### src/rtl/ptr_sync_pkg.sv
// ----------------------------------------------------------------------------
// ptr_sync_pkg
//   Shared types and helpers for the async-FIFO pointer crossing.
//   - sync_mode_e    : which FIFO side the receiver serves (write -> full,
//                      read -> empty)
//   - MIN/MAX_SYNC_STAGES : legal synchroniser depth range
//   - g2b()          : Gray to binary, works on any width up to 32 bits
//                      (zero-extend the input, truncate the result)
//   - gray_step_ok() : true when two Gray codes differ in at most one bit
// ----------------------------------------------------------------------------
package ptr_sync_pkg;

  typedef enum logic {
    SYNC_WR_SIDE = 1'b0,
    SYNC_RD_SIDE = 1'b1
  } sync_mode_e;

  localparam int MIN_SYNC_STAGES = 2;
  localparam int MAX_SYNC_STAGES = 4;

  // Zero-extended upper bits stay zero through the XOR ripple, so a narrow
  // pointer converts correctly in the low bits.
  function automatic logic [31:0] g2b(input logic [31:0] g);
    logic [31:0] b;
    b[31] = g[31];
    for (int i = 30; i >= 0; i--) begin
      b[i] = b[i+1] ^ g[i];
    end
    return b;
  endfunction

  function automatic logic gray_step_ok(input logic [31:0] a, input logic [31:0] b);
    return ($countones(a ^ b) <= 1);
  endfunction

endpackage

### src/rtl/sync_dff_n.sv
// ----------------------------------------------------------------------------
// sync_dff_n
//   Multi-flop synchroniser chain with async active-high reset to zero.
//   The register array is named cdc_sync_ff so CDC tooling can recognise the
//   chain by name and keep its first stage free of logic.
// Ports
//   clk  in  1      destination-domain clock
//   rst  in  1      async, active-high reset
//   d    in  WIDTH  asynchronous input (must be Gray / single-bit changing)
//   q    out WIDTH  last stage of the chain
// ----------------------------------------------------------------------------
module sync_dff_n #(
  parameter int WIDTH  = 1,
  parameter int STAGES = 2
) (
  input  logic             clk,
  input  logic             rst,
  input  logic [WIDTH-1:0] d,
  output logic [WIDTH-1:0] q
);

  logic [WIDTH-1:0] cdc_sync_ff [STAGES];

  always_ff @(posedge clk or posedge rst) begin
    if (rst) begin
      for (int i = 0; i < STAGES; i++) begin
        cdc_sync_ff[i] <= '0;
      end
    end else begin
      cdc_sync_ff[0] <= d;
      for (int i = 1; i < STAGES; i++) begin
        cdc_sync_ff[i] <= cdc_sync_ff[i-1];
      end
    end
  end

  assign q = cdc_sync_ff[STAGES-1];

endmodule

### src/rtl/gray_ptr_sync_rx.sv
// ----------------------------------------------------------------------------
// gray_ptr_sync_rx
//   Receive side of an async-FIFO pointer crossing. Synchronises the remote
//   Gray pointer, converts it to binary, and derives fill level plus full
//   (MODE 0, write side) or empty (MODE 1, read side) against the local
//   pointer. Sticky error flags report multi-bit Gray steps and levels above
//   the FIFO depth.
// Parameters
//   PTR_WIDTH    pointer width incl. wrap bit; depth = 2**(PTR_WIDTH-1)
//   SYNC_STAGES  synchroniser depth, 2..4
//   MODE         0 = write side (flag_out = full), 1 = read side (empty)
// Ports
//   clk_in            in   1          local clock
//   reset_in          in   1          async, active-high reset
//   gray_ptr_in       in   PTR_WIDTH  remote Gray pointer
//   local_bin_ptr_in  in   PTR_WIDTH  local binary pointer
//   err_clear_in      in   1          clears err_out (new errors win)
//   binary_ptr_out    out  PTR_WIDTH  synchronised remote pointer, binary
//   ptr_changed_out   out  1          pulse when binary_ptr_out changes
//   level_out         out  PTR_WIDTH  occupancy seen from this side
//   flag_out          out  1          full (MODE 0) / empty (MODE 1)
//   err_out           out  2          [0] Gray multi-bit step, [1] level > depth
// ----------------------------------------------------------------------------
module gray_ptr_sync_rx
  import ptr_sync_pkg::*;
#(
  parameter int PTR_WIDTH   = 4,
  parameter int SYNC_STAGES = 2,
  parameter int MODE        = 0
) (
  input  logic                 clk_in,
  input  logic                 reset_in,
  input  logic [PTR_WIDTH-1:0] gray_ptr_in,
  input  logic [PTR_WIDTH-1:0] local_bin_ptr_in,
  input  logic                 err_clear_in,
  output logic [PTR_WIDTH-1:0] binary_ptr_out,
  output logic                 ptr_changed_out,
  output logic [PTR_WIDTH-1:0] level_out,
  output logic                 flag_out,
  output logic [1:0]           err_out
);

  localparam int MSB = PTR_WIDTH - 1;
  localparam sync_mode_e SIDE = (MODE == 0) ? SYNC_WR_SIDE : SYNC_RD_SIDE;
  localparam logic [PTR_WIDTH-1:0] DEPTH = {1'b1, {(PTR_WIDTH-1){1'b0}}};

  generate
    if (SYNC_STAGES < MIN_SYNC_STAGES || SYNC_STAGES > MAX_SYNC_STAGES) begin : g_bad_stages
      $error("gray_ptr_sync_rx: SYNC_STAGES=%0d outside %0d..%0d",
             SYNC_STAGES, MIN_SYNC_STAGES, MAX_SYNC_STAGES);
    end
    if (MODE != 0 && MODE != 1) begin : g_bad_mode
      $error("gray_ptr_sync_rx: MODE=%0d must be 0 or 1", MODE);
    end
    if (PTR_WIDTH < 2 || PTR_WIDTH > 32) begin : g_bad_width
      $error("gray_ptr_sync_rx: PTR_WIDTH=%0d must be 2..32", PTR_WIDTH);
    end
  endgenerate

  logic [MSB:0]         sync_gray;
  logic [MSB:0]         g_q;
  logic [MSB:0]         bin_next;
  logic [SYNC_STAGES:0] prime_sr;
  logic                 primed;
  logic                 step_err;
  logic                 range_err;

  sync_dff_n #(
    .WIDTH  (PTR_WIDTH),
    .STAGES (SYNC_STAGES)
  ) u_sync (
    .clk (clk_in),
    .rst (reset_in),
    .d   (gray_ptr_in),
    .q   (sync_gray)
  );

  assign bin_next = PTR_WIDTH'(g2b(32'(sync_gray)));

  // The step check compares sync_gray against g_q. Right after reset g_q holds
  // the reset zero rather than a real sample, and the first real sample may be
  // any distance from zero. primed rises only once g_q has captured a sample
  // taken after release, i.e. SYNC_STAGES+1 edges after release.
  assign primed   = prime_sr[SYNC_STAGES];
  assign step_err = primed && !gray_step_ok(32'(sync_gray), 32'(g_q));

  always_comb begin
    level_out = '0;
    flag_out  = 1'b0;
    if (SIDE == SYNC_WR_SIDE) begin
      level_out = local_bin_ptr_in - binary_ptr_out;
      flag_out  = (local_bin_ptr_in[MSB] != binary_ptr_out[MSB]) &&
                  (local_bin_ptr_in[MSB-1:0] == binary_ptr_out[MSB-1:0]);
    end else begin
      level_out = binary_ptr_out - local_bin_ptr_in;
      flag_out  = (binary_ptr_out == local_bin_ptr_in);
    end
  end

  assign range_err = (level_out > DEPTH);

  always_ff @(posedge clk_in or posedge reset_in) begin
    if (reset_in) begin
      g_q             <= '0;
      binary_ptr_out  <= '0;
      ptr_changed_out <= 1'b0;
      prime_sr        <= '0;
      err_out         <= '0;
    end else begin
      g_q             <= sync_gray;
      binary_ptr_out  <= bin_next;
      ptr_changed_out <= (sync_gray != g_q);
      prime_sr        <= {prime_sr[SYNC_STAGES-1:0], 1'b1};
      // clear first, then OR in new errors so a same-cycle error survives
      err_out[0]      <= (err_out[0] & ~err_clear_in) | step_err;
      err_out[1]      <= (err_out[1] & ~err_clear_in) | range_err;
    end
  end

endmodule

### config.mk
export PLATFORM = asap7
export DESIGN_NAME = gray_ptr_sync_rx
export DESIGN_NICKNAME = d
export VERILOG_FILES = /design/src/rtl/ptr_sync_pkg.sv /design/src/rtl/sync_dff_n.sv /design/src/rtl/gray_ptr_sync_rx.sv
export SDC_FILE = /design/constraint.sdc
export NUM_CORES = 1
export LEC_CHECK = 0
export BUFFER_PORTS_ARGS = -buffer_cell BUFx2_ASAP7_75t_R
export CAP_MARGIN = 5
export CORE_MARGIN = 1
export CORE_UTILIZATION = 48
export CORNER = BC
export DETAILED_ROUTE_END_ITERATION = 16
export PLACE_DENSITY = 0.74
export SYNTH_ARGS = -nofsm -noshare
export SYNTH_HDL_FRONTEND = slang
export SYNTH_HIERARCHICAL = 1
export SYNTH_MINIMUM_KEEP_SIZE = 0
export SYNTH_SLANG_ARGS = --single-unit
### constraint.sdc
# times in ps, capacitances in fF
create_clock -name clk_in -period 140 [get_ports clk_in]
set_input_delay 14 -clock clk_in [delete_from_list [all_inputs] [get_ports clk_in]]
set_output_delay 14 -clock clk_in [all_outputs]
set_load 1 [all_outputs]
* Yosys cells after proc, flatten, opt, wreduce, memory -nomap -nowiden
Cells that the tools add are included.
** Storage, ports and cells
- Bits in registers :: 22
- Latch bits :: 0
- Memory bits (writable) :: 0
- Bits in read-only memories :: 0
- Input bits :: 11
- Output and inout port bits :: 12
- Logic and storage cells :: 56
- Memories kept :: 0
** Cells by class
- Add/sub/neg operators :: 32
- $mul :: 0
- Divide/modulo/power cells :: 0
- Order comparisons :: 2
- Eq/ne operators :: 3
- Shift operators :: 0
- Muxes and demuxes :: 0
- Bitwise gates (word level) :: 9
- Reductions and logical operators :: 3
** Operators with widths (number)
- $add A1 B1 Y2 const AB :: 14
- $add A2 B2 Y3 :: 8
- $add A3 B3 Y4 :: 4
- $add A4 B4 Y5 :: 2
- $add A5 B5 Y6 :: 1
- $le A6 B1 Y1 const B :: 1
- $add A1 B1 Y2 :: 2
- $gt A4 B4 Y1 const B :: 1
- $ne A4 B4 Y1 :: 1
- $sub A4 B4 Y4 :: 1
- $xor A4 B4 Y4 :: 1
- $eq A3 B3 Y1 :: 1
- $xor A1 B1 Y1 :: 3
- $and A1 B1 Y1 :: 2
- $logic_and A1 B1 Y1 :: 2
- $or A1 B1 Y1 :: 2
- $logic_not A1 Y1 :: 1
- $ne A1 B1 Y1 :: 1
- $not A1 Y1 :: 1

* Logic depth before layout (Yosys ltp)
Gate-level depths: netlist (run 1).
- Depth in word-level cells :: 10
- Gate-level depth with buffers :: 6
- Mapped depth without buffers :: 5

* By module
The synthesis (run 1) kept the hierarchy.
** By module, submodules not included
- gray_ptr_sync_rx :: times used 1, cells each 57, area an instance 9.769 um2, seq. area each 4.928 um2
- sync_dff_n :: times used 1, cells each 22, area an instance 4.024 um2, seq. area each 3.033 um2

* Worst setup path before layout (run 1)
Ideal clock, no wire load.
- Kind :: register to register
- Start :: reg u_sync.cdc_sync_ff (netlist bit u_sync/q[2])
- End :: reg binary_ptr_out[0]
- Library setup time :: 15.0 ps
- Arrival :: 130.8 ps
- Data required time :: 125.0 ps
- Setup slack :: -5.8 ps
- Cell stages (with the launch flop) :: 6
- Path buffers :: 1
- Period minus slack after synthesis :: 145.8 ps
- Cells stage by stage :: DFFASRHQNx1 INVx3 BUFx2 XOR2x2 XOR2x2 XOR2x1
** On the way
- Word-level cells in the longest chain between the ends :: 3
** Ends and longest elaborated chain
- start, declared :: RTL line sync_dff_n.sv:22 : logic [WIDTH-1:0] cdc_sync_ff [STAGES];
- start signal, assigned by index :: RTL line sync_dff_n.sv:32 : cdc_sync_ff[i] <= cdc_sync_ff[i-1];
- $xor A1 B1 Y1 :: RTL line ptr_sync_pkg.sv:27 : b[i] = b[i+1] ^ g[i];
- named net bin_next[2] :: RTL line gray_ptr_sync_rx.sv:62 : logic [MSB:0] bin_next;
- $xor A1 B1 Y1 :: RTL line ptr_sync_pkg.sv:27
- named net bin_next[1] :: RTL line gray_ptr_sync_rx.sv:62
- $xor A1 B1 Y1 :: RTL line ptr_sync_pkg.sv:27
- named net bin_next[0] :: RTL line gray_ptr_sync_rx.sv:62
- end signal, assigned :: RTL line gray_ptr_sync_rx.sv:111 : binary_ptr_out <= bin_next;
- end, declared :: RTL line gray_ptr_sync_rx.sv:36 : output logic [PTR_WIDTH-1:0] binary_ptr_out,
The timed path passes the listed nets, and every way through them passes these cells.

* Final worst setup path (run 1)
- Start :: reg binary_ptr_out[2]
- End :: out level_out[2]
** On the way
- Word-level cells in the longest chain between the ends :: 1
** Ends and longest elaborated chain
- $sub A4 B4 Y4 :: RTL line gray_ptr_sync_rx.sv:91 : level_out = local_bin_ptr_in - binary_ptr_out;
- end, declared :: RTL line gray_ptr_sync_rx.sv:38 : output logic [PTR_WIDTH-1:0] level_out,
Every way passes these cells.

==> impl_summary.log, run 1 <==
INFO  metric yosys_most_used_dff = DFFASRHQNx1_ASAP7_75t_R
INFO  metric final_max_slew_viol_count = 0
INFO  metric startpoint_type = register
INFO  metric rows = 19
INFO  metric totalNegativeSetupSlack = -169 ps
INFO  metric numPlacedInstances = 157
INFO  metric failed_checks = negative setup slack
INFO  metric drt-vias-per-instance = 4.24
INFO  metric cp_max_fo = 5
INFO  metric design.portCount = 23
INFO  metric timing.max_cap.violations = 0
INFO  metric power.clock.fraction = 27.1%
INFO  metric max_clock_freq = 5620 MHz
INFO  metric power_density = around 28000 mW/mm^2
INFO  metric min_period = 178 ps
INFO  metric synthTopCellsByArea = DFFASRHQNx1_ASAP7_75t_R 58%, XOR2x2_ASAP7_75t_R 12%, INVx3_ASAP7_75t_R 4.8%, INVx1_ASAP7_75t_R 4.4%, BUFx2_ASAP7_75t_R 2.6%
INFO  metric ys_top_cells_by_count = 21 x DFFASRHQNx1_ASAP7_75t_R, 14 x INVx1_ASAP7_75t_R, 10 x XOR2x2_ASAP7_75t_R
INFO  metric skew = 3.31 ps
INFO  metric dp_hpwl = between 100 and 150 um
INFO  metric switching_share = 28.3%
INFO  metric fp.dieW = approximately 7.4 um
INFO  metric fin_area = 19.3 sq um
INFO  metric netlist_instances = 79
INFO  metric cellLeakagePower = 9.11 nW
INFO  metric gp_congestion = 0.464
INFO  metric worst-setup-path-type = reg2out
INFO  metric synth_fa_ha_area_share = 2.43%
INFO  metric flow.area_growth_from_synthesis = 40.1%
INFO  metric clock_sink_count = 21
INFO  metric instances_no_fill = 180
INFO  metric worst_setup_hold_path_clk_slew = between 20 and 30 ps
INFO  metric io_buffer_count = 22
INFO  metric synth_xor_xnor_area_share = 15.3%
INFO  metric max_slew_margin = 74.9%
INFO  metric final_hold_viols = 0
INFO  metric post_synth.cell_area_avg = 0.175 sq um
INFO  metric yosys.area.top_type_share = 57.7%
INFO  metric number_of_remaining_drc_errors = 0
INFO  metric wire_length_of_the_first_global_routing_pass = between 300 and 400 um
INFO  metric coreArea = 27.1 sq um
INFO  metric run_status = finished with violations
INFO  metric internal_power_summed_over_all_cells = 0.000383 W
INFO  metric detailroute.via_count = 763
INFO  metric cp-end-kind = output pin
INFO  metric ys_ff_latch = 21
INFO  metric cts_made_buffers = 3
INFO  metric insertion_delay_to_the_later_sink_of_the_worst_skew_pair = ~35 ps
INFO  metric share_comb_of_total_power = 32.0%
INFO  metric seq_area_frac_synth = 57.7%
INFO  metric fp.dieArea = 54.2 sq um
INFO  metric post_synth_instance_area = 13.8 sq um
INFO  metric compound_cell_area_share_of_the_yosys_netlist = a little over 7%
INFO  metric globalRouteTotalUtil = 4.71%
INFO  metric final_core_utilization = 71.2%
INFO  metric power_frac_seq = 40.9%
INFO  metric power.switching = 0.000151 W
INFO  metric cts_max_path_buffers = 2
INFO  metric drt-initial-drc-count = 8
INFO  metric tightest_slew = 80.2 ps
INFO  metric regToRegSetupSlack = -3 ps
INFO  metric drt-total-wl = between 150 and 200 um
INFO  metric die_height = 7.36 um
INFO  metric grt_start_max_net_pins = 14
INFO  metric critical_path_required = between 100 and 150 ps
INFO  metric antenna_cells = 0
INFO  metric ys_async_sr_fraction = between 90% and 100%
INFO  metric fraction_of_layout_cells_with_a_size_suffix_above_1 = around 53%
INFO  metric ys_types = 22
INFO  metric postPlaceCellArea = 17.3 sq um
INFO  metric ant_nets = 0
INFO  metric post-route-period-util = 127%
INFO  metric area_fraction_in_and_or_nand_and_nor_cells_after_synthesis = 4.97%
INFO  metric setup_ws = -37.8 ps
INFO  metric grt_setup_unrepaired = true
INFO  metric nets = 155
INFO  metric initial_core_util = 50.8%
INFO  metric cp_data_arrival_time = 164 ps
INFO  metric setup_viol = 7
INFO  metric synth_largest_area_cell = DFFASRHQNx1_ASAP7_75t_R
INFO  metric routedWlPerCell = 1.04 um
INFO  metric htree_levels = 1
INFO  metric grt_pass1_vias = slightly below 800
INFO  metric worst_hold_path_type = in2async
INFO  metric irDropWorstVdd = 10.9 mV
INFO  metric grt.overflow.total = 0
INFO  metric synth_warnings = 33
INFO  metric main_combinational_cell_family_by_area_after_synthesis = XOR/XNOR gates
INFO  metric cts_root_buf = BUFx2_ASAP7_75t_R
INFO  metric first_pass_iters = 4
INFO  metric synth.most_common_cell = DFFASRHQNx1_ASAP7_75t_R
INFO  metric cts_tree = done
per-layer routing:
layer	vias up	routed length, um	global-route usage (%)
M3	36	103	11.1
M5	0	5	1.56
M1	319	-	-
M7	-	0	0
M2	396	54	7.21
M6	0	0	0
M4	12	22	2.90
layout make-up:
cell class,count,area [sq um]
timing repair buffer,44,3.38
fill,130,7.83
clock buffer,4,0.452
sequential,21,7.96
inverter,23,1.28
tap,38,1.11
multi-input combinational,28,4.17
tie,22,0.962
kinds of logic (layout without fill, tap and decap cells):
family                   after synthesis  count (layout)
XOR/XNOR                              13              13
AND/OR/NAND/NOR                        7               7
buffers and inverters                 28              71
AO/OA/AOI/OAI                          6               6
flip-flops                            21              21
other                                  2              22
adder cells (fa/ha/maj)                2               2
stage by stage:
step	power (W)	setup slack (ps)	hold WS (ps)
floorplan	0.000330	-1.54	2.92
finish	0.000534	-37.8	1.09
CTS	0.000534	-39.8	0.0189
detailed placement	0.000374	-3.98	15.1
global route	0.000551	-43.3	0.0907
global placement	0.000373	-1.44	15.1
sequential cells by signal, indices dropped and copies added (netlist names):
name                cells
err_out                 2
ptr_changed_out         1
u_sync/cdc_sync_ff      4
g_q                     3
u_sync/q                4
prime_sr                3
binary_ptr_out          4
worst paths after layout:
kind | startpoint | endpoint | depth (start not counted)
max in group asynchronous | reset_in | err_out[1]$_DFF_PP0_ | 3
worst max-delay path | binary_ptr_out[2]$_DFF_PP0_ | level_out[2] | 3
min in group clk_in | err_clear_in | err_out[0]$_DFF_PP0_ | 4
worst min-delay path | reset_in | u_sync/cdc_sync_ff[7]$_DFF_PP0_ | 4
worst min register to register | prime_sr[0]$_DFF_PP0_ | prime_sr[1]$_DFF_PP0_ | 1
worst max register to register | binary_ptr_out[2]$_DFF_PP0_ | err_out[1]$_DFF_PP0_ | 4
power groups by stage:
stage | clock network [W] | logic (W) | registers [W]
global route | 0.000153 | 0.000179 | 0.000219
finish | 0.000145 | 0.000171 | 0.000218
detailed placement | 0 | 0.000150 | 0.000224
CTS | 0.000148 | 0.000167 | 0.000218
floorplan | 0 | 0.000103 | 0.000227
global placement | 0 | 0.000149 | 0.000224
critical path, stage by stage (launching register included):
cell and delay, ps:
DFFASRHQNx1_ASAP7_75t_R 59, XOR2x2_ASAP7_75t_R 33, XNOR2x2_ASAP7_75t_R 25, BUFx3_ASAP7_75t_R 13
placed cells by master, fill, tap and decap left out:
| master | n |
|---|---|
| AOI211x1_ASAP7_75t_R | 2 |
| BUFx3_ASAP7_75t_R | 12 |
| BUFx12_ASAP7_75t_R | 1 |
| INVx1_ASAP7_75t_R | 13 |
| BUFx2_ASAP7_75t_R | 35 |
| NOR2x1_ASAP7_75t_R | 2 |
| NAND3x1_ASAP7_75t_R | 1 |
| OR2x2_ASAP7_75t_R | 1 |
| TIEHIx1_ASAP7_75t_R | 22 |
| MAJx2_ASAP7_75t_R | 1 |
| XOR2x1_ASAP7_75t_R | 1 |
| XNOR2x1_ASAP7_75t_R | 1 |
| OA21x2_ASAP7_75t_R | 1 |
| FAx1_ASAP7_75t_R | 1 |
| AND2x4_ASAP7_75t_R | 1 |
| INVx2_ASAP7_75t_R | 1 |
| AND3x1_ASAP7_75t_R | 1 |
| XNOR2x2_ASAP7_75t_R | 1 |
| DFFASRHQNx1_ASAP7_75t_R | 21 |
| AO22x2_ASAP7_75t_R | 1 |
| OAI22x1_ASAP7_75t_R | 1 |
| NAND2x1_ASAP7_75t_R | 1 |
| INVx3_ASAP7_75t_R | 9 |
| AO211x2_ASAP7_75t_R | 1 |
| XOR2x2_ASAP7_75t_R | 10 |
repair_timing:
| action | in CTS | in global routing |
|---|---|---|
| setup buffers | 1 | 2 |
| hold buffers | 16 | 0 |
| setup endpoints to repair | 7 | 8 |
| pin swaps | 4 | 3 |
| gates resized for setup | 5 | 3 |
| hold endpoints to repair | 27 | 0 |
(Power assumes the default switching activity.)
==> run 2, diff against run 1 <==
CORE_MARGIN = 1.2   (was 1)
==> impl_summary.log, run 2 (synthesized netlist as in run 1, its figures left out) <==
INFO  metric run_status = finished with violations
INFO  metric antenna_cells = 0 (unchanged)
INFO  metric wl_m2 = 60 um (+11%)
INFO  metric insertion_delay_to_the_later_sink_of_the_worst_skew_pair = 34 ps (about the same)
INFO  metric clock_sink_count = 21 (unchanged)
INFO  metric coreArea = 27.1 sq um (unchanged)
INFO  metric cp_data_arrival_time = 165 ps (about the same)
INFO  metric power.clock.fraction = 21.2% (-5.9 points)
INFO  metric max_clock_freq = 5600 MHz (-0.46%)
INFO  metric gp_congestion = 0.459 (-0.97%)
INFO  metric io_buffer_count = 22 (unchanged)
INFO  metric routedWlPerCell = 1.04 um (about the same)
INFO  metric startpoint_type = register
INFO  metric design.portCount = 23 (unchanged)
INFO  metric max_slew_margin = 74.8% (-0.13 points)
INFO  metric number_of_remaining_drc_errors = 0 (unchanged)
INFO  metric fp.dieW = 7.76 um (+5.4%)
INFO  metric power_frac_seq = 44.2% (+3.3 points)
INFO  metric worst_r2r_startpoint = binary_ptr_out[2]$_DFF_PP0_
INFO  metric min_period = 179 ps (+0.818 ps)
INFO  metric worst_hold_path_type = in2async
INFO  metric post-route-period-util = 128% (+0.58 points)
INFO  metric drt-initial-drc-count = 13 (+5)
INFO  metric final_hold_viols = 0 (unchanged)
INFO  metric flow.area_growth_from_synthesis = 37.9%
INFO  metric power_density = 25900 mW/mm^2 (-6.2%)
INFO  metric timing.max_cap.violations = 0 (unchanged)
INFO  metric dp_hpwl = 149 um (+7.5%)
INFO  metric grt_pass1_vias = 759 (-3.8%)
INFO  metric grt_start_max_net_pins = 14 (unchanged)
INFO  metric final_max_slew_viol_count = 0 (unchanged)
INFO  metric internal_power_summed_over_all_cells = 0.000343 W (-11%)
INFO  metric cts_made_buffers = 3 (unchanged)
INFO  metric tightest_slew = 80.6 ps (+0.420 ps)
INFO  metric nets = 154 (-0.65%)
INFO  metric dr_wl_m4 = 22 um (unchanged)
INFO  metric drt-total-wl = 186 um (-0.53%)
INFO  metric routed.top_layer = M5
INFO  metric die_height = 7.76 um (+5.4%)
INFO  metric fraction_of_layout_cells_with_a_size_suffix_above_1 = 52.5% (-0.33 points)
INFO  metric detailroute.via_count = 780 (+2.2%)
INFO  metric globalRouteTotalUtil = 4.29% (-0.42 points)
INFO  metric ant_nets = 0 (unchanged)
INFO  metric final_core_utilization = 70.1% (-1.1 points)
INFO  metric cts_root_buf = BUFx2_ASAP7_75t_R
INFO  metric layout.cells.most_common = BUFx2_ASAP7_75t_R
INFO  metric power.switching = 0.000150 W (-0.28%)
INFO  metric initial_core_util = 50.8% (unchanged)
INFO  metric worst_setup_hold_path_clk_slew = 25 ps (about the same)
INFO  metric wire_length_of_the_first_global_routing_pass = 319 um (+2.6%)
INFO  metric cp-end-kind = output pin
INFO  metric htree_levels = 1 (unchanged)
INFO  metric instances_no_fill = 179 (-0.56%)
INFO  metric cellLeakagePower = 8.79 nW (-3.5%)
INFO  metric cp_max_fo = 3 (-2)
INFO  metric drt-vias-per-instance = 4.36 (+2.8%)
INFO  metric cts_tree = done
INFO  metric critical_path_required = 126 ps (about the same)
INFO  metric crit_start = binary_ptr_out[0]$_DFF_PP0_
INFO  metric numPlacedInstances = 157 (unchanged)
INFO  metric failed_checks = negative setup slack
INFO  metric setup_ws = -38.7 ps (-0.818 ps)
INFO  metric share_comb_of_total_power = 34.6% (+2.6 points)
INFO  metric cts_max_path_buffers = 2 (unchanged)
INFO  metric fp.dieArea = 60.2 sq um (+11%)
INFO  metric first_pass_iters = 2 (-2)
INFO  metric mostFrequentLayoutCells = 35 x BUFx2_ASAP7_75t_R, 22 x TIEHIx1_ASAP7_75t_R, 21 x DFFASRHQNx1_ASAP7_75t_R, 13 x INVx1_ASAP7_75t_R, 12 x BUFx3_ASAP7_75t_R
INFO  metric setup_viol = 6 (-1)
INFO  metric rows = 19 (unchanged)
INFO  metric irDropWorstVdd = 11.1 mV (+2.4%)
INFO  metric worst-setup-path-type = reg2out
INFO  metric switching_share = 30.5% (+2.3 points)
INFO  metric skew = 2.55 ps (-0.762 ps)
INFO  metric detailroute.wirelength.m3 = 97 um (-5.8%)
INFO  metric grt_setup_unrepaired = true
INFO  metric grt.overflow.total = 0 (unchanged)
## run 2: cell types whose count changed in the layout (fill, tap and decap cells not counted)
cell,delta
AND2x2_ASAP7_75t_R,+1
AND2x4_ASAP7_75t_R,-1
BUFx12_ASAP7_75t_R,-1
## run 2: power by group through the flow
stage | registers, W | logic, W | clock network, W
CTS | 0.000218 | 0.000168 | 0.000107
global placement | 0.000224 | 0.000150 | 0
detailed placement | 0.000224 | 0.000152 | 0
floorplan | 0.000227 | 0.000103 | 0
global route | 0.000220 | 0.000179 | 0.000114
finish | 0.000218 | 0.000170 | 0.000105
## run 2: worst max-delay path, cell delays in order (launching register included)
cell                     delay [ps]
DFFASRHQNx1_ASAP7_75t_R          50
OR2x2_ASAP7_75t_R                21
FAx1_ASAP7_75t_R                 17
XNOR2x2_ASAP7_75t_R              29
BUFx3_ASAP7_75t_R                13
## run 2: what timing repair did
item | in CTS | in global routing
setup buffers | 0 | 2
hold buffers | 16 | 0
setup endpoints to repair | 6 | 10
gates resized for setup | 5 | 3
endpoints found under the hold margin | 27 | 0
pin swaps | 1 | 0
## run 2: metrics by stage
| stage | total power [W] | hold WS, ps | setup WS, ps | instance area, sq um | TNS [ps] |
|---|---|---|---|---|---|
| finish | 0.000493 | 2.14 | -38.7 | 19.0 | -171 |
| global route | 0.000513 | 0.539 | -45.6 | 19.0 | -218 |
| CTS | 0.000493 | 0.855 | -39.6 | 18.8 | -176 |
| detailed placement | 0.000376 | 15.1 | -2.96 | 17.3 | -4.30 |
| global placement | 0.000373 | 15.1 | -1.43 | 17.3 | -1.43 |
| floorplan | 0.000330 | 2.92 | -1.54 | 15.0 | -3.09 |
## run 2: path summary, 6_finish.rpt
kind / endpoint / slack (ps) / depth (start not counted)
worst min register to register: prime_sr[1]$_DFF_PP0_ / 32 / 1
worst min-delay path: u_sync/cdc_sync_ff[4]$_DFF_PP0_ / 2 / 4
worst max register to register: err_out[1]$_DFF_PP0_ / -2 / 4
worst max-delay path: level_out[2] / -39 / 4
max in group asynchronous: err_out[0]$_DFF_PP0_ / 117 / 3
min in group clk_in: err_out[0]$_DFF_PP0_ / 6 / 4
## run 2: per-layer routing
| layer | track usage [%] | up-vias |
|---|---|---|
| M1 | - | 318 |
| M2 | 7.91 | 417 |
| M3 | 9.29 | 36 |
| M4 | 1.74 | 9 |
| M5 | 1.99 | 0 |
| M6 | 0 | 0 |
| M7 | 0 | - |
## run 2: area by class of cell
cell class / count / area (sq um)
fill: 132 / 8.12
sequential: 21 / 7.96
multi-input combinational: 28 / 4.11
timing repair buffer: 43 / 3.31
inverter: 23 / 1.28
tap: 38 / 1.11
tie: 22 / 0.962
clock buffer: 4 / 0.292
==> run 3, diff against run 2 <==
CTS_BUF_LIST = BUFx4_ASAP7_75t_R BUFx8_ASAP7_75t_R BUFx16f_ASAP7_75t_R   (was not set)
CTS_CLUSTER_SIZE = 10   (was not set)
==> impl_summary.log, run 3 (synthesized netlist as in run 1, its figures left out) <==
INFO  metric antenna_cells = 0 (unchanged)
INFO  metric holdWs = 2.87 ps (+0.732 ps)
INFO  metric min_period = 181 ps (+2.53 ps)
INFO  metric cts_made_buffers = 3 (unchanged)
INFO  metric grt.overflow.total = 0 (unchanged)
INFO  metric flow.area_growth_from_synthesis = 38.7%
INFO  metric cp-end-kind = output pin
INFO  metric run_status = finished with violations
INFO  metric mostFrequentLayoutCells = 32 x BUFx2_ASAP7_75t_R, 22 x TIEHIx1_ASAP7_75t_R, 21 x DFFASRHQNx1_ASAP7_75t_R, 13 x INVx1_ASAP7_75t_R, 11 x BUFx3_ASAP7_75t_R
INFO  metric setup_ws = -41.2 ps (-2.53 ps)
INFO  metric clock_sink_count = 21 (unchanged)
INFO  metric grt_start_max_net_pins = 14 (unchanged)
INFO  metric io_buffer_count = 22 (unchanged)
INFO  metric fp.dieArea = 60.2 sq um (unchanged)
INFO  metric coreArea = 27.1 sq um (unchanged)
INFO  metric worst_setup_hold_path_clk_slew = 16 ps (-9 ps)
INFO  metric failed_checks = negative setup slack
INFO  metric worst_r2r_endpoint = err_out[1]$_DFF_PP0_
INFO  metric final_max_slew_viol_count = 0 (unchanged)
INFO  metric globalRouteTotalUtil = 4.23% (-0.061 points)
INFO  metric insertion_delay_to_the_later_sink_of_the_worst_skew_pair = 38 ps (+4 ps)
INFO  metric layout.cells.most_common = BUFx2_ASAP7_75t_R
INFO  metric detailroute.via_count = 776 (-0.51%)
INFO  metric final_hold_viols = 0 (unchanged)
INFO  metric setup_viol = 6 (unchanged)
INFO  metric cts_max_path_buffers = 2 (unchanged)
INFO  metric timing.max_cap.violations = 0 (unchanged)
INFO  metric worst-setup-path-type = reg2out
INFO  metric initial_core_util = 50.8% (unchanged)
INFO  metric cp_max_fo = 5 (+2)
INFO  metric routedWlPerCell = 1.03 um (-1.1%)
INFO  metric wl_m2 = 60 um (unchanged)
INFO  metric tightest_slew = 80.2 ps (-0.367 ps)
INFO  metric grt_setup_unrepaired = true
INFO  metric design.portCount = 23 (unchanged)
INFO  metric fp.dieW = 7.76 um (unchanged)
INFO  metric gp_congestion = 0.459 (unchanged)
INFO  metric worst_hold_path_type = in2reg
INFO  metric skew = 1.65 ps (-0.905 ps)
INFO  metric fillCellCount = 126 (-4.5%)
INFO  metric number_of_remaining_drc_errors = 0 (unchanged)
INFO  metric first_pass_iters = 2 (unchanged)
INFO  metric max_slew_margin = 74.9% (+0.11 points)
INFO  metric cellLeakagePower = 8.90 nW (+1.2%)
INFO  metric critical_path_required = 126 ps (about the same)
INFO  metric cts_root_buf = BUFx4_ASAP7_75t_R
INFO  metric wire_length_of_the_first_global_routing_pass = 318 um (-0.31%)
INFO  metric timing.reg2reg.worst_path_depth = 4 (unchanged)
INFO  metric endpoint = level_out[2]
INFO  metric worst_r2r_startpoint = binary_ptr_out[2]$_DFF_PP0_
INFO  metric rows = 19 (unchanged)
INFO  metric power_density = 27300 mW/mm^2 (+5.5%)
INFO  metric startpoint_type = register
INFO  metric drt-initial-drc-count = 15 (+2)
INFO  metric max_clock_freq = 5520 MHz (-1.4%)
INFO  metric cts_tree = done
INFO  metric drt-total-wl = 184 um (-1.1%)
INFO  metric ant_nets = 0 (unchanged)
INFO  metric fraction_of_layout_cells_with_a_size_suffix_above_1 = 52.5% (unchanged)
INFO  metric total_power = 0.000523 W (+6.0%)
INFO  metric htree_levels = 1 (unchanged)
INFO  metric dp_hpwl = 149 um (unchanged)
INFO  metric post-route-period-util = 129% (+1.8 points)
INFO  metric grt_pass1_vias = 761 (+0.26%)
INFO  metric drt-vias-per-instance = 4.34 (-0.51%)
INFO  metric regToRegSetupSlack = -1 ps (about the same)
INFO  metric irDropWorstVdd = 14.0 mV (+25%)
INFO  metric nets = 154 (unchanged)
INFO  metric detailroute.wirelength.m3 = 96 um (-1.0%)
INFO  metric dr_wl_m4 = 21 um (-4.5%)
INFO  metric cp_data_arrival_time = 167 ps (+3 ps)
INFO  metric crit_start = binary_ptr_out[2]$_DFF_PP0_
INFO  metric die_height = 7.76 um (unchanged)
==> run 3: cell types whose count changed in the layout (fill, tap and decap cells not counted) <==
cell               delta
BUFx2_ASAP7_75t_R     -3
BUFx3_ASAP7_75t_R     -1
BUFx4_ASAP7_75t_R     +4
==> run 3: timing repair <==
action | CTS | global route
hold buffers | 17 | 0
endpoints found under the hold margin | 27 | 0
gates cloned | 0 | 0
endpoints found under the setup margin | 6 | 10
gates resized for setup | 5 | 3
setup buffers | 0 | 1
pin swaps | 1 | 0
==> run 3: stage by stage <==
step | std cells | setup slack [ps] | utilization (%) | instance area (sq um) | TNS (ps)
finish | 179 | -41.2 | 70.5 | 19.1 | -184
global placement | 157 | -1.43 | 63.6 | 17.3 | -1.43
floorplan | 99 | -1.54 | - | 15.0 | -3.09
global route | 179 | -46.7 | 70.5 | 19.1 | -222
detailed placement | 157 | -2.96 | 63.6 | 17.3 | -4.30
CTS | 178 | -41.6 | 70.0 | 19.0 | -186
==> run 3: area by class of cell <==
type	count	area [sq um]	share of cell area, %
Sequential cell	21	7.96	41.6
Multi-Input combinational cell	28	4.11	21.5
Timing Repair Buffer	43	3.30	17.2
Inverter	23	1.28	6.71
Tie cell	22	0.962	5.03
Tap cell	38	1.11	5.79
Clock buffer	4	0.408	2.13
==> run 3: how the worst min path moves through the flow <==
stage / endpoint / cells past startpoint / startpoint
final: err_out[0]$_DFF_PP0_ / 4 / err_clear_in
after global routing: err_out[0]$_DFF_PP0_ / 4 / err_clear_in
after CTS: err_out[0]$_DFF_PP0_ / 4 / err_clear_in
after detailed placement: u_sync/cdc_sync_ff[6]$_DFF_PP0_ / 1 / gray_ptr_in[2]
after global placement: u_sync/cdc_sync_ff[7]$_DFF_PP0_ / 1 / gray_ptr_in[3]
after floorplan: u_sync/cdc_sync_ff[4]$_DFF_PP0_ / 1 / reset_in
==> run 3: worst max-delay path, cell delays in order (launching register included) <==
cell and delay [ps]:
DFFASRHQNx1_ASAP7_75t_R 57, XOR2x2_ASAP7_75t_R 33, XNOR2x2_ASAP7_75t_R 25, BUFx3_ASAP7_75t_R 13
==> run 3: power by group <==
group          switching (W)  leakage (nW)  total, W  internal, W
logic              0.0000716          6.08  0.000170    0.0000986
clock network      0.0000651         0.304  0.000134    0.0000684
registers          0.0000127          2.52  0.000219     0.000206
total               0.000149          8.90  0.000523     0.000373
==> run 3: metal layers <==
metal	share of wire, %	track usage (%)
M2	33	7.72
M3	52	9.34
M4	11	1.94
M5	2.7	1.57
M6	0	0
M7	0	0
